--- src/rtl/interrupt_ack_sequencer.sv ---
// INTA sequencer for an 8259A-style PIC: synchronizes INTA_N, walks the two-pulse
// 8086 acknowledge, drives/compares cascade IDs and issues ISR-set / AEOI pulses.
module interrupt_ack_sequencer #(
   parameter int SYNC_STAGES = 2
) (
   input  logic       clk,
   input  logic       rst_n,
   input  logic       INTA_N,
   input  logic       int_pending,
   input  logic [2:0] highest_level,
   input  logic       SNGL,
   input  logic       SP,
   input  logic [7:0] icw3,
   input  logic [4:0] icw2_t,
   input  logic       aeoi,
   input  logic [2:0] CAS_in,
   output logic [2:0] CAS_out,
   output logic       CAS_oe,
   output logic [7:0] data_out,
   output logic       data_oe,
   output logic       freeze,
   output logic       isr_set,
   output logic [2:0] isr_level,
   output logic       eoi_auto,
   output logic       ack_active
);

   localparam logic [1:0] IDLE  = 2'd0;
   localparam logic [1:0] ACK1  = 2'd1;
   localparam logic [1:0] WAIT2 = 2'd2;
   localparam logic [1:0] ACK2  = 2'd3;

   logic [SYNC_STAGES-1:0] sync_q;
   logic                   prev_q;
   logic                   fall_q;
   logic                   rise_q;

   logic [1:0] state_q, state_d;
   logic [2:0] level_q;
   logic       owns_q;
   logic       issued_q;
   logic       setPend_q;
   logic       isrSet_q;
   logic [2:0] casOut_q;
   logic       casOe_q;
   logic [7:0] dataOut_q;
   logic       dataOe_q;
   logic       ackActive_q;
   logic       eoi_q;

   logic [2:0] level_d;
   logic       isMaster;
   logic       isSlave;
   logic       cascade_d;
   logic       owns_d;
   logic       issue_d;
   logic       enterAck1;
   logic       enterAck2;
   logic       exitAck2;

   // Edge flags are registered, so a strobe edge moves the FSM SYNC_STAGES+2 clocks later.
   always_ff @(posedge clk or negedge rst_n) begin
      if (!rst_n) begin
         sync_q <= '1;
         prev_q <= 1'b1;
         fall_q <= 1'b0;
         rise_q <= 1'b0;
      end else begin
         sync_q <= {sync_q[SYNC_STAGES-2:0], INTA_N};
         prev_q <= sync_q[SYNC_STAGES-1];
         fall_q <= prev_q & ~sync_q[SYNC_STAGES-1];
         rise_q <= ~prev_q & sync_q[SYNC_STAGES-1];
      end
   end

   always_comb begin
      state_d = state_q;
      case (state_q)
         IDLE:    if (fall_q) state_d = ACK1;
         ACK1:    if (rise_q) state_d = WAIT2;
         WAIT2:   if (fall_q) state_d = ACK2;
         ACK2:    if (rise_q) state_d = IDLE;
         default: state_d = IDLE;
      endcase
   end

   // Role and vector ownership are decided once, from the inputs seen at ACK1 entry.
   assign level_d   = int_pending ? highest_level : 3'd7;
   assign isMaster  = ~SNGL & SP;
   assign isSlave   = ~SNGL & ~SP;
   assign cascade_d = isMaster & icw3[level_d];
   assign owns_d    = SNGL | (isMaster & ~icw3[level_d]) | (isSlave & (CAS_in == icw3[2:0]));
   assign issue_d   = int_pending & (owns_d | cascade_d);

   assign enterAck1 = (state_q == IDLE)  & fall_q;
   assign enterAck2 = (state_q == WAIT2) & fall_q;
   assign exitAck2  = (state_q == ACK2)  & rise_q;

   always_ff @(posedge clk or negedge rst_n) begin
      if (!rst_n) begin
         state_q     <= IDLE;
         level_q     <= 3'd0;
         owns_q      <= 1'b0;
         issued_q    <= 1'b0;
         setPend_q   <= 1'b0;
         isrSet_q    <= 1'b0;
         casOut_q    <= 3'd0;
         casOe_q     <= 1'b0;
         dataOut_q   <= 8'd0;
         dataOe_q    <= 1'b0;
         ackActive_q <= 1'b0;
         eoi_q       <= 1'b0;
      end else begin
         state_q   <= state_d;
         isrSet_q  <= setPend_q;
         setPend_q <= 1'b0;
         eoi_q     <= 1'b0;
         if (enterAck1) begin
            level_q     <= level_d;
            owns_q      <= owns_d;
            issued_q    <= issue_d;
            setPend_q   <= issue_d;
            ackActive_q <= 1'b1;
            if (cascade_d) begin
               casOut_q <= level_d;
               casOe_q  <= 1'b1;
            end
         end
         if (enterAck2 && owns_q) begin
            dataOe_q  <= 1'b1;
            dataOut_q <= {icw2_t, level_q};
         end
         if (exitAck2) begin
            dataOe_q    <= 1'b0;
            casOe_q     <= 1'b0;
            ackActive_q <= 1'b0;
            eoi_q       <= aeoi & issued_q;
         end
      end
   end

   assign CAS_out    = casOut_q;
   assign CAS_oe     = casOe_q;
   assign data_out   = dataOut_q;
   assign data_oe    = dataOe_q;
   assign freeze     = ackActive_q;
   assign ack_active = ackActive_q;
   assign isr_set    = isrSet_q;
   assign isr_level  = level_q;
   assign eoi_auto   = eoi_q;

endmodule

--- config.mk ---
export PLATFORM = ihp-sg13g2
export DESIGN_NAME = interrupt_ack_sequencer
export DESIGN_NICKNAME = d
export VERILOG_FILES = /design/src/rtl/interrupt_ack_sequencer.sv
export SDC_FILE = /design/constraint.sdc
export NUM_CORES = 1
export LEC_CHECK = 0
export BUFFER_PORTS_ARGS = -buffer_cell sg13g2_buf_4
export CAP_MARGIN = 25
export CORE_MARGIN = 30
export CORE_UTILIZATION = 29
export CTS_CLUSTER_SIZE = 6
export DETAILED_ROUTE_END_ITERATION = 6
export MAX_ROUTING_LAYER = Metal4
export PLACE_DENSITY = 0.53
export REMOVE_ABC_BUFFERS = 1
export SYNTH_ARGS = -nofsm -noshare
export SYNTH_HDL_FRONTEND = slang
export SYNTH_SLANG_ARGS = --single-unit
--- constraint.sdc ---
create_clock -name clk -period 2.85 [get_ports clk]
set_input_delay 0.7125 -clock clk [delete_from_list [all_inputs] [get_ports clk]]
set_output_delay 0.7125 -clock clk [all_outputs]
set_load 0.02 [all_outputs]
After elaboration in Yosys (flattened, before gate mapping):

Index checks and enable logic that the tools add are counted.

* input port bits: 26
* output and inout port bits: 20
* word-level logic and storage cells: 70
* register bits: 29

* reduce and logical (&&, ||, !) cells: 8
* equality and inequality tests: 8
* mux-type cells: 17
* bitwise logic cells: 20
* magnitude comparators: 1

Operator list (number)
* 1-bit bitwise AND: 12
* 1-bit two-way mux: 10
* 2-bit two-way mux: 4
* 2-bit inequality test, second input constant: 4
* 2-bit case mux with 4 select lines: 1
* 2-bit nonzero test: 3
* 1-bit inverter: 5
* 2-bit equality test, second input constant: 2
* 3-bit by 4-bit less-than comparator with 1-bit output, second input constant: 1
* 2-bit AND reduction: 2
* 4-bit AND reduction: 1
* 1-bit binary-select mux with 3-bit select: 1
* 3-bit equality test: 1
* 3-bit two-way mux: 1
* 1-bit bitwise OR: 3
* 2-bit by 1-bit equality test with 1-bit output, second input constant: 1
* 2-bit logical NOT: 1
* 1-bit logical AND: 1

Depth between registers and ports, before layout:

Gate-level depths: netlist (run 1).

* depth after elaboration: 10
* depth in mapped cells: 6
* gate-level depth less buffers: 5

Least setup slack after synthesis (run 1):

Ideal clock, no wire load.

* path kind: input to register
* start: input highest_level[1]
* end: register casOut_q[0] (netlist: CAS_out[0])
* arrival time: 1.371 ns
* buffers on the path: 0
* data required time: 2.728 ns
* path slack: 1.357 ns
* library setup time: 0.122 ns
* stages on the path: 5
* path through: nand2b_1 -> o21ai_1 -> a221oi_1 -> nor3_2 -> mux2_1

* cells in the longest elaborated chain, start to end: 5

RTL lines
* from (decl): RTL line 10 `input logic [2:0] highest_level,`
* 3-bit two-way mux: RTL line 88 `assign level_d = int_pending ? highest_level : 3'd7;`
* 1-bit binary-select mux with 3-bit select: RTL line 91 `assign cascade_d = isMaster & icw3[level_d];`
* 1-bit two-way mux (not written as such): RTL line 91
* 1-bit bitwise AND: RTL line 91
* 2-bit AND reduction (no source line)
* to (signal assigned): RTL line 125 `casOut_q <= level_d;`
* to (decl): RTL line 44 `logic [2:0] casOut_q;`

No other way between the ends. The select of a mux whose other input is x is not followed.
A chain may end at the register's enable or synchronous reset.

Worst setup path after layout (run 1):

* start: input highest_level[1]
* end: register casOut_q[1] (netlist: CAS_out[1])

* cells in the longest elaborated chain, start to end: 5

RTL lines (RTL line)
* 3-bit two-way mux *: 88
* 1-bit binary-select mux with 3-bit select: 91
* 1-bit two-way mux (not written as such): 91
* 1-bit bitwise AND: 91
* 2-bit AND reduction (no source line)

Every way passes the cells marked *; elsewhere a longest branch is shown, timed or not. The select of a mux whose other input is x is not followed.

==> results of run 1 <==
==> cells by family after synthesis <==
group / count (synthesis) / synth area share (%)
DFF: 29 / 63.0
xor gates and xnor gates: 4 / 2.58
muxes: 12 / 10.6
AOI/OAI and AO/OA: 12 / 5.39
and+or+nand+nor: 36 / 15.1
buffers and inverters: 9 / 3.22
==> per-stage QoR <==
stage                     instances  util (%)
after global routing            161      40.0
after CTS                       161      40.0
final                           161      40.0
after floorplan                  99         -
after detailed placement        149      38.0
after global placement          149      38.0
==> power breakdown <==
part	total (mW)	internal [mW]	switching, mW
Clock	0.213	0.118	0.0942
Sequential	0.769	0.717	0.0520
Combinational	0.327	0.182	0.145
==> sequential cells by signal, indices dropped and copies added, names as in the netlist, 2 cells and up <==
| name | cells |
|---|---|
| state_q | 2 |
| sync_q | 2 |
| isr_level | 3 |
| data_out | 8 |
| CAS_out | 3 |
==> worst max path at each step <==
stage,from,to,cells past startpoint
final,highest_level[1],CAS_out[1],6
after floorplan,highest_level[1],CAS_out[0],5
after global routing,int_pending,CAS_out[0],6
after global placement,highest_level[1],CAS_out[0],6
after detailed placement,highest_level[1],CAS_out[0],6
after CTS,highest_level[1],CAS_out[0],6
==> worst register-to-register path, stage by stage, from the launching register on <==
cell,delay [ps]
dfrbpq_1,200
nor2b_2,130
and2_2,180
nand3b_1,180
nor3_2,200
mux2_1,200
==> placed cells by master (no fill, tap or decap) <==
| cell type | count |
|---|---|
| buf_4 | 54 |
| dfrbpq_1 | 29 |
| mux2_1 | 10 |
| inv_1 | 8 |
| nor2b_1 | 6 |
| nor2_1 | 6 |
| nand2_1 | 5 |
| a21oi_1 | 5 |
| buf_1 | 5 |
| nor3_1 | 4 |
| o21ai_1 | 4 |
| xor2_1 | 3 |
| nand3b_1 | 3 |
| nand3_1 | 2 |
| and3_1 | 2 |
| nand2b_1 | 2 |
| a21o_1 | 2 |
| or3_1 | 1 |
| inv_2 | 1 |
| nor2b_2 | 1 |
| and2_2 | 1 |
| xnor2_1 | 1 |
| or2_1 | 1 |
| a221oi_1 | 1 |
| and2_1 | 1 |
| mux4_1 | 1 |
| nor3_2 | 1 |
| mux2_2 | 1 |
==> metal layers <==
metal	up-vias	routed length, microns
Metal2	386	2340
Metal1	491	-
Metal5	-	0
Metal4	0	16
Metal3	2	2620
==> cell type report <==
class,instances,area [sq um],area share (%)
clock inverter,3,16.3,0.535
multi-input combinational,64,760,24.9
inverter,6,34.5,1.13
timing repair buffer,50,689,22.6
clock buffer,9,131,4.28
sequential,29,1420,46.6
==> flow_summary.toml, run 1 <==
[status]
status = "finished, final reports clean"

[final_layout]
antennaDiodeCount = 0
post_route_cells_drive_above_1_share_pct = 36.6
finish.net_count = 186
syn2layout_area_growth_pct = 35.4
design_area_sq_um = 3050
num-fill-cells = 469

[grt]
gr-usage-all-layers_pct = 4.45
maximum_number_of_pins_on_one_net_before_global_route_repair = 9
gr_peak_layer = "Metal2"
grtUsagemetal4_pct = 0
global_route.usage.metal2_pct = 7.02
vias_in_the_first_global_route = 1007
globalRoute.totalOverflow = 0
antenna_violations_before_repair = 0
grt_first_pass_wirelength_mm = 7.36
metal3_usage_pct = 5.92

[critical_path]
timing.reg2reg.worst_path_depth = 5
cp.required_ps = 2950
worst-path-buf-inv = 1
critPathKind = "in2reg"
critPathLaunchType = "input port"
rrSetupSlack_ps = 1660
critical_path.reg2reg.startpoint = "fall_q"
critPathArrivalTime_ps = 1550
rr_endpoint = "CAS_out[1]"
critical_path.slowest_cell = "nor3_2"
ordered_list_of_cells_on_the_worst_path = "buf_4, nand2b_1, o21ai_1, a221oi_1, nor3_2, mux2_1"
critical_path_peak_fanout = 5
critPathCaptureType = "flop"
critPathMaxStageDelay_ps = 200
critPathTopFamily = "simple AND/OR/NAND/NOR gates"

[clock_network]
max-clock-path-buffers = 2
cts_post_setup_buffers_inserted = 0
tritoncts_clock_tree = "done"
clkLatencyLatePin_ps = 210
tritoncts_num_sinks = 29
cts_inserted_buffers = 9
cts.root.buffer_cell = "buf_4"
clk_pin_slew_worst_paths_ps = 40
h_tree_level_count = 3
cts-resized-gates = 0
hold_buffers = 0

[synth]
yosys-top-cells-area = "dfrbpq_1 (63%), mux2_1 (8.1%), nor2b_1 (2.4%), a21oi_1 (2.0%), nor2_1 (1.9%)"
synth_largest_area_cell = "dfrbpq_1"
synth.yosys.seq_area_share_pct = 63.0
synth_flop_cell = "dfrbpq_1"
postSynthRegisterBits = 29
synthDistinctLibCells = 28
netlist_area_sq_um = 2250
syn-mean-instance-area_sq_um = 22.1
syn_inst = 102
synth.most_common_cell = "dfrbpq_1"
synth_top_area_share_pct = 63.0
synth_commonest_cells = "dfrbpq_1 (29), mux2_1 (10), nor2_1 (6), nor2b_1 (6)"
synth_warnings = 1

[die]
tapcell.inserted = 0
dieHeight_microns = 148
initial_utilization_pct = 29.5
placeableCoreArea_sq_um = 7640
design.die.area_sq_um = 21900
io_pins = 46
row_count = 23
floorplan.die.width_microns = 148

[power]
power.static_leakage_nw = 308
total_power_mw = 1.31
irDropWorstVdd_mv = 1.67
power_density_nw_per_um2 = 429

[route]
wirelength_mm = 4.98
drc = 0
detail_route.first_pass.iterations = 4
via_cell_ratio = 5.46
via_count = 879
initialDrtViolationCount = 51
antenna_violating_nets_post_route = 0
routed_wire_length_per_instance_microns = 30.9

[placed_design]
detailed_place_hpwl_mm = 4.19
port_buffers = 45
pre_cts_ws_ps = 1170
gp_congestion = 0.711
placed_area_sq_um = 2900

[sta]
final_hold_slack_ps = 196
post_route_fraction_of_the_period_consumed_by_the_critical_path_pct = 51.0
worstMarginPinSlew_ps = 252
max_fanout_violation_count = 0
rsz0062_at_grt = "no"
hold_viol = 0
layout_setup_ws_ps = 1400
final-max-slew-violation-count = 0
min_period_ps = 1450
finalClockSkew_ps = 2.01
max_freq_mhz = 688
max_transition_margin_pct = 89.9
setup_viol_count_final = 0
timing.setup.tns_ps = 0

[job]
drv.max_cap_violation_count = 0

[min_path]
hold_path_startpoint = "setPend_q"
worst_hold_path_type = "reg2reg"
number_of_stages_on_the_worst_hold_path = 0
min_to = "isr_set"
(Power assumes the default switching activity.)
==> inputs of run 2 (changes only) <==
Settings changed: ABC_AREA from default to 1, PLACE_DENSITY 0.53 to 0.55.
Clock period 2.85 ns to 1.29 ns, I/O delays scaled along.
==> flow_summary.toml, run 2 <==
[status]
status = "finished, final reports clean"

[route]
dr_wl_metal4_microns = 24
via_count = 969
metal2Wirelength_mm = 2.46
detail_route.first_pass.iterations = 5
routed_wire_length_per_instance_microns = 26.5
antenna_violating_nets_post_route = 0
routed-wl-metal3_mm = 2.53
drc = 0
via_cell_ratio = 5.13
initialDrtViolationCount = 25
wirelength_mm = 5.02

[die]
floorplan.die.width_microns = 149
design.die.area_sq_um = 22200
row_count = 23
initial_utilization_pct = 29.8
dieHeight_microns = 149
tapcell.inserted = 0
io_pins = 46
placeableCoreArea_sq_um = 7720

[sta]
max_freq_mhz = 1010
final_hold_slack_ps = 196
hold_viol = 0
worstMarginPinSlew_ps = 229
rsz0062_at_grt = "no"
max_fanout_violation_count = 0
post_route_fraction_of_the_period_consumed_by_the_critical_path_pct = 76.5
max_transition_margin_pct = 90.9
layout_setup_ws_ps = 304
timing.setup.tns_ps = 0
min_period_ps = 986
setup_viol_count_final = 0
final-max-slew-violation-count = 0
finalClockSkew_ps = 2.04

[final_layout]
post_route_cells_drive_above_1_share_pct = 35.4
antennaDiodeCount = 0
non_filler_cells_in_the_finished_layout = 189
area.sequential_sq_um = 1420
area_of_the_multi_input_gates_sq_um = 737
design_area_sq_um = 3130
num-fill-cells = 494
finish.net_count = 214
fin_util_pct = 40.6
largest_register_ffs = 8
mostFrequentLayoutCells = "buf_4 (55), dfrbpq_1 (29), inv_1 (20)"
layout.cells.most_common = "buf_4"
syn2layout_area_growth_pct = 36.2

[critical_path]
cp.required_ps = 1390
rrSetupSlack_ps = 300
critical_path_peak_fanout = 8
timing.reg2reg.worst_path_depth = 6
endpoint = "data_out[6]"
critPathLaunchType = "flop"
rr_endpoint = "data_out[6]"
critPathKind = "reg2reg"
critPathArrivalTime_ps = 1080
critical_path.reg2reg.startpoint = "fall_q"
critPathCaptureType = "flop"
timing.critical_path.from = "fall_q"

[min_path]
worst_hold_path_type = "reg2reg"
number_of_stages_on_the_worst_hold_path = 0

[placed_design]
numPlacedInstances = 177
gp_congestion = 0.682
pre_cts_ws_ps = 107
port_buffers = 45
placed_area_sq_um = 2990
detailed_place_hpwl_mm = 4.21

[grt]
vias_in_the_first_global_route = 1161
grt_first_pass_wirelength_mm = 7.77
maximum_number_of_pins_on_one_net_before_global_route_repair = 9
antenna_violations_before_repair = 0
globalRoute.totalOverflow = 0
gr-usage-all-layers_pct = 4.63

[clock_network]
max-clock-path-buffers = 2
cts_post_setup_buffers_inserted = 0
tritoncts_num_sinks = 29
clkLatencyLatePin_ps = 210
hold_buffers = 0
tritoncts_clock_tree = "done"
h_tree_level_count = 3
clk_pin_slew_worst_paths_ps = 40
cts.root.buffer_cell = "buf_4"
cts-resized-gates = 0
cts_inserted_buffers = 9

[synth]
synth_commonest_cells = "dfrbpq_1 (29), nand2_1 (18), inv_1 (17)"
netlist_area_sq_um = 2300
syn_inst = 128
postSynthRegisterBits = 29
synthDistinctLibCells = 22
synth.most_common_cell = "dfrbpq_1"
synth.yosys.seq_area_share_pct = 61.8
synth_warnings = 1
yosys-top-cells-area = "dfrbpq_1 (62%), nand2_1 (5.7%), nor2_1 (4.1%), inv_1 (4.0%), mux2_1 (3.9%)"
synth_largest_area_cell = "dfrbpq_1"
synth_flop_cell = "dfrbpq_1"
syn-mean-instance-area_sq_um = 18.0
synth_top_area_share_pct = 61.8

[power]
power.static_leakage_nw = 305
total_power_mw = 3.05
power_density_nw_per_um2 = 973
irDropWorstVdd_mv = 4.46

[job]
drv.max_cap_violation_count = 0
-- run 2: changes by cell type after synthesis, sizes merged, moves of 3 or more --
cell    change
xnor2       +3
nor3        -4
nor2b       -4
nand3b      -3
nand4       +3
nor2       +11
xor2        -3
nand2      +16
inv        +14
mux2        -6
-- run 2: logic make-up (layout without fill, tap and decap cells) --
logic type	Yosys count	after routing	share of synthesized area (%)
buffers and inverters	23	84	6.23
muxes	5	5	3.94
and+or+nand+nor	54	54	20.3
AOI/OAI and AO/OA	13	13	5.28
DFF	29	29	61.8
xor gates and xnor gates	4	4	2.52
-- run 2: worst max-delay path, stage by stage (launching register included) --
cell and delay, ps:
dfrbpq_1 170, inv_1 30, nor2_1 80, inv_1 70, nor3_2 160, buf_4 180
mux2_1 170
-- run 2: final cells by class --
type	count	area share [%]
Inverter	20	3.76
Clock buffer	9	4.17
Sequential cell	29	45.3
Multi-Input combinational cell	76	23.5
Timing Repair Buffer	52	22.7
Clock inverter	3	0.521
-- run 2: worst min path at each step --
stage / startpoint / to / slack (ps)
after detailed placement: sync_q[0] / sync_q[1] / 190
after floorplan: setPend_q / isr_set / 180
after global placement: sync_q[0] / sync_q[1] / 190
after global routing: setPend_q / isr_set / 200
final: setPend_q / isr_set / 200
after CTS: sync_q[0] / sync_q[1] / 200
-- run 2: power breakdown --
part,total (mW),internal [mW],switching [mW]
Combinational,0.812,0.418,0.394
Sequential,1.77,1.65,0.114
Clock,0.472,0.261,0.210
-- run 2: metal layers --
metal	share of wire, %	global-route usage, %	up-vias
Metal5	0	-	-
Metal4	0.48	0	0
Metal3	50	6.27	4
Metal2	49	7.17	419
Metal1	-	-	546
==> inputs of run 3 (changes only) <==
Settings changed: PLACE_DENSITY 0.55 to 0.53.
Clock period 1.29 ns to 1 ns, I/O delays scaled along.
==> flow_summary.toml, run 3 (synthesis gave the netlist of run 2 again) <==
[grt]
vias_in_the_first_global_route = 1159
grt_first_pass_wirelength_mm = 7.38
globalRoute.totalOverflow = 0
gr-usage-all-layers_pct = 4.32
antenna_violations_before_repair = 0
maximum_number_of_pins_on_one_net_before_global_route_repair = 9

[power]
power.net_switching_mw = 0.924
irDropWorstVdd_mv = 4.51
power_density_nw_per_um2 = 1210
clock_power_share_pct = 15.2
internal_power_mw = 3.02
share_seq_of_total_power_pct = 57.6
total_power_mw = 3.95
power.static_leakage_nw = 302
combPwrFrac_pct = 27.1
switching_share_pct = 23.4

[critical_path]
rrSetupSlack_ps = 120
critical_path.reg2reg.startpoint = "state_q[0]"
cpMostUsedCell = "nor2_2"
rr_endpoint = "isr_level[2]"
critPathKind = "reg2reg"
critPathCaptureType = "flop"
critPathLaunchType = "flop"
critical_path.slowest_cell = "dfrbpq_1"
ordered_list_of_cells_on_the_worst_path = "nor2_2, inv_2, nor2_2, buf_4, buf_1, nand2_1, o21ai_1"
critPathMaxStageDelay_ps = 190
critical_path_peak_fanout = 7
critPathArrivalTime_ps = 960
cp.required_ps = 1090
timing.reg2reg.worst_path_depth = 7

[sta]
rsz0062_at_grt = "no"
finalClockSkew_ps = 3.29
timing.setup.tns_ps = 0
min_period_ps = 876
max_freq_mhz = 1140
layout_setup_ws_ps = 124
max_fanout_violation_count = 0
setup_viol_count_final = 0
final-max-slew-violation-count = 0
hold_viol = 0
worstMarginPinSlew_ps = 220
max_transition_margin_pct = 91.2
post_route_fraction_of_the_period_consumed_by_the_critical_path_pct = 87.6

[placed_design]
detailed_place_hpwl_mm = 4.16
placed_area_sq_um = 3080
port_buffers = 45
pre_cts_ws_ps = -90.5
gp_congestion = 0.674

[clock_network]
clk_pin_slew_worst_paths_ps = 40
max-clock-path-buffers = 2
tritoncts_clock_tree = "done"
tritoncts_num_sinks = 29
clkLatencyLatePin_ps = 210
cts_inserted_buffers = 9
hold_buffers = 0
cts.root.buffer_cell = "buf_4"
h_tree_level_count = 3

[final_layout]
area.sequential_sq_um = 1420
syn2layout_area_growth_pct = 41.2
finish.net_count = 227
antennaDiodeCount = 0
fin_util_pct = 42.1
num-fill-cells = 474
mostFrequentLayoutCells = "buf_4 (57), dfrbpq_1 (29), inv_1 (19)"
largest_register_ffs = 8
design_area_sq_um = 3250
post_route_cells_drive_above_1_share_pct = 35.6
area_of_the_multi_input_gates_sq_um = 740
layout.cells.most_common = "buf_4"

[route]
drc = 0
via_cell_ratio = 5.05
detail_route.first_pass.iterations = 4
via_count = 1020
routed_wire_length_per_instance_microns = 24.0
metal2Wirelength_mm = 2.20
dr_wl_metal4_microns = 28
antenna_violating_nets_post_route = 0
routed-wl-metal3_mm = 2.61
wirelength_mm = 4.84
initialDrtViolationCount = 28

[die]
dieHeight_microns = 149
initial_utilization_pct = 29.8
floorplan.die.width_microns = 149
io_pins = 46
design.die.area_sq_um = 22200
placeableCoreArea_sq_um = 7720
tapcell.inserted = 0
row_count = 23

[min_path]
hold_path_startpoint = "INTA_N"
min_to = "sync_q[0]"
worst_hold_path_type = "in2reg"
number_of_stages_on_the_worst_hold_path = 2

[job]
drv.max_cap_violation_count = 0

[status]
status = "finished, final reports clean"
[run 3: per-stage QoR]
step	hold slack, ps	instances
finish	156	202
global route	143	202
CTS	151	200
detailed placement	190	188
global placement	186	188
floorplan	184	125
[run 3: routing by layer]
layer,GRT usage [%],part of all wire (%),vias up
Metal1,-,-,571
Metal2,6.44,46,439
Metal3,6.03,54,10
Metal4,0,0.58,0
Metal5,-,0,-
[run 3: power groups by stage]
stage | Combinational (mW) | Sequential, mW | Clock (mW)
6_report | 1.07 | 2.28 | 0.602
5_1_grt | 1.18 | 2.31 | 0.661
4_1_cts | 1.10 | 2.28 | 0.619
3_5_place_dp | 1.09 | 2.29 | 0
3_3_place_gp | 1.09 | 2.28 | 0
2_1_floorplan | 0.288 | 2.45 | 0
[run 3: worst max path at each step]
stage / cells past startpoint / start / to
after floorplan: 10 / highest_level[1] / CAS_out[0]
after global placement: 11 / highest_level[0] / CAS_out[1]
after detailed placement: 11 / highest_level[0] / CAS_out[1]
after CTS: 8 / fall_q / isr_level[2]
after global routing: 8 / fall_q / isr_level[2]
final: 7 / state_q[0] / isr_level[2]
[run 3: repair_timing]
item,in CTS,in global routing
setup endpoints to repair,0,9
hold endpoints to repair,0,0
gates resized for setup,0,3
setup buffers,0,2
[run 3: cell type report]
cell class / instances / share of cell area [%]
clock inverter: 3 / 0.503
timing repair buffer: 65 / 25.3
multi-input combinational: 76 / 22.8
clock buffer: 9 / 4.02
sequential: 29 / 43.7
inverter: 20 / 3.69
[run 3: worst max-delay path, delay by kind of cell (launching register included)]
| kind | cells | cell delay [ps] |
|---|---|---|
| compound gates | 1 | 40 |
| buf+inv | 3 | 290 |
| simple gates | 3 | 230 |
| flops | 1 | 190 |
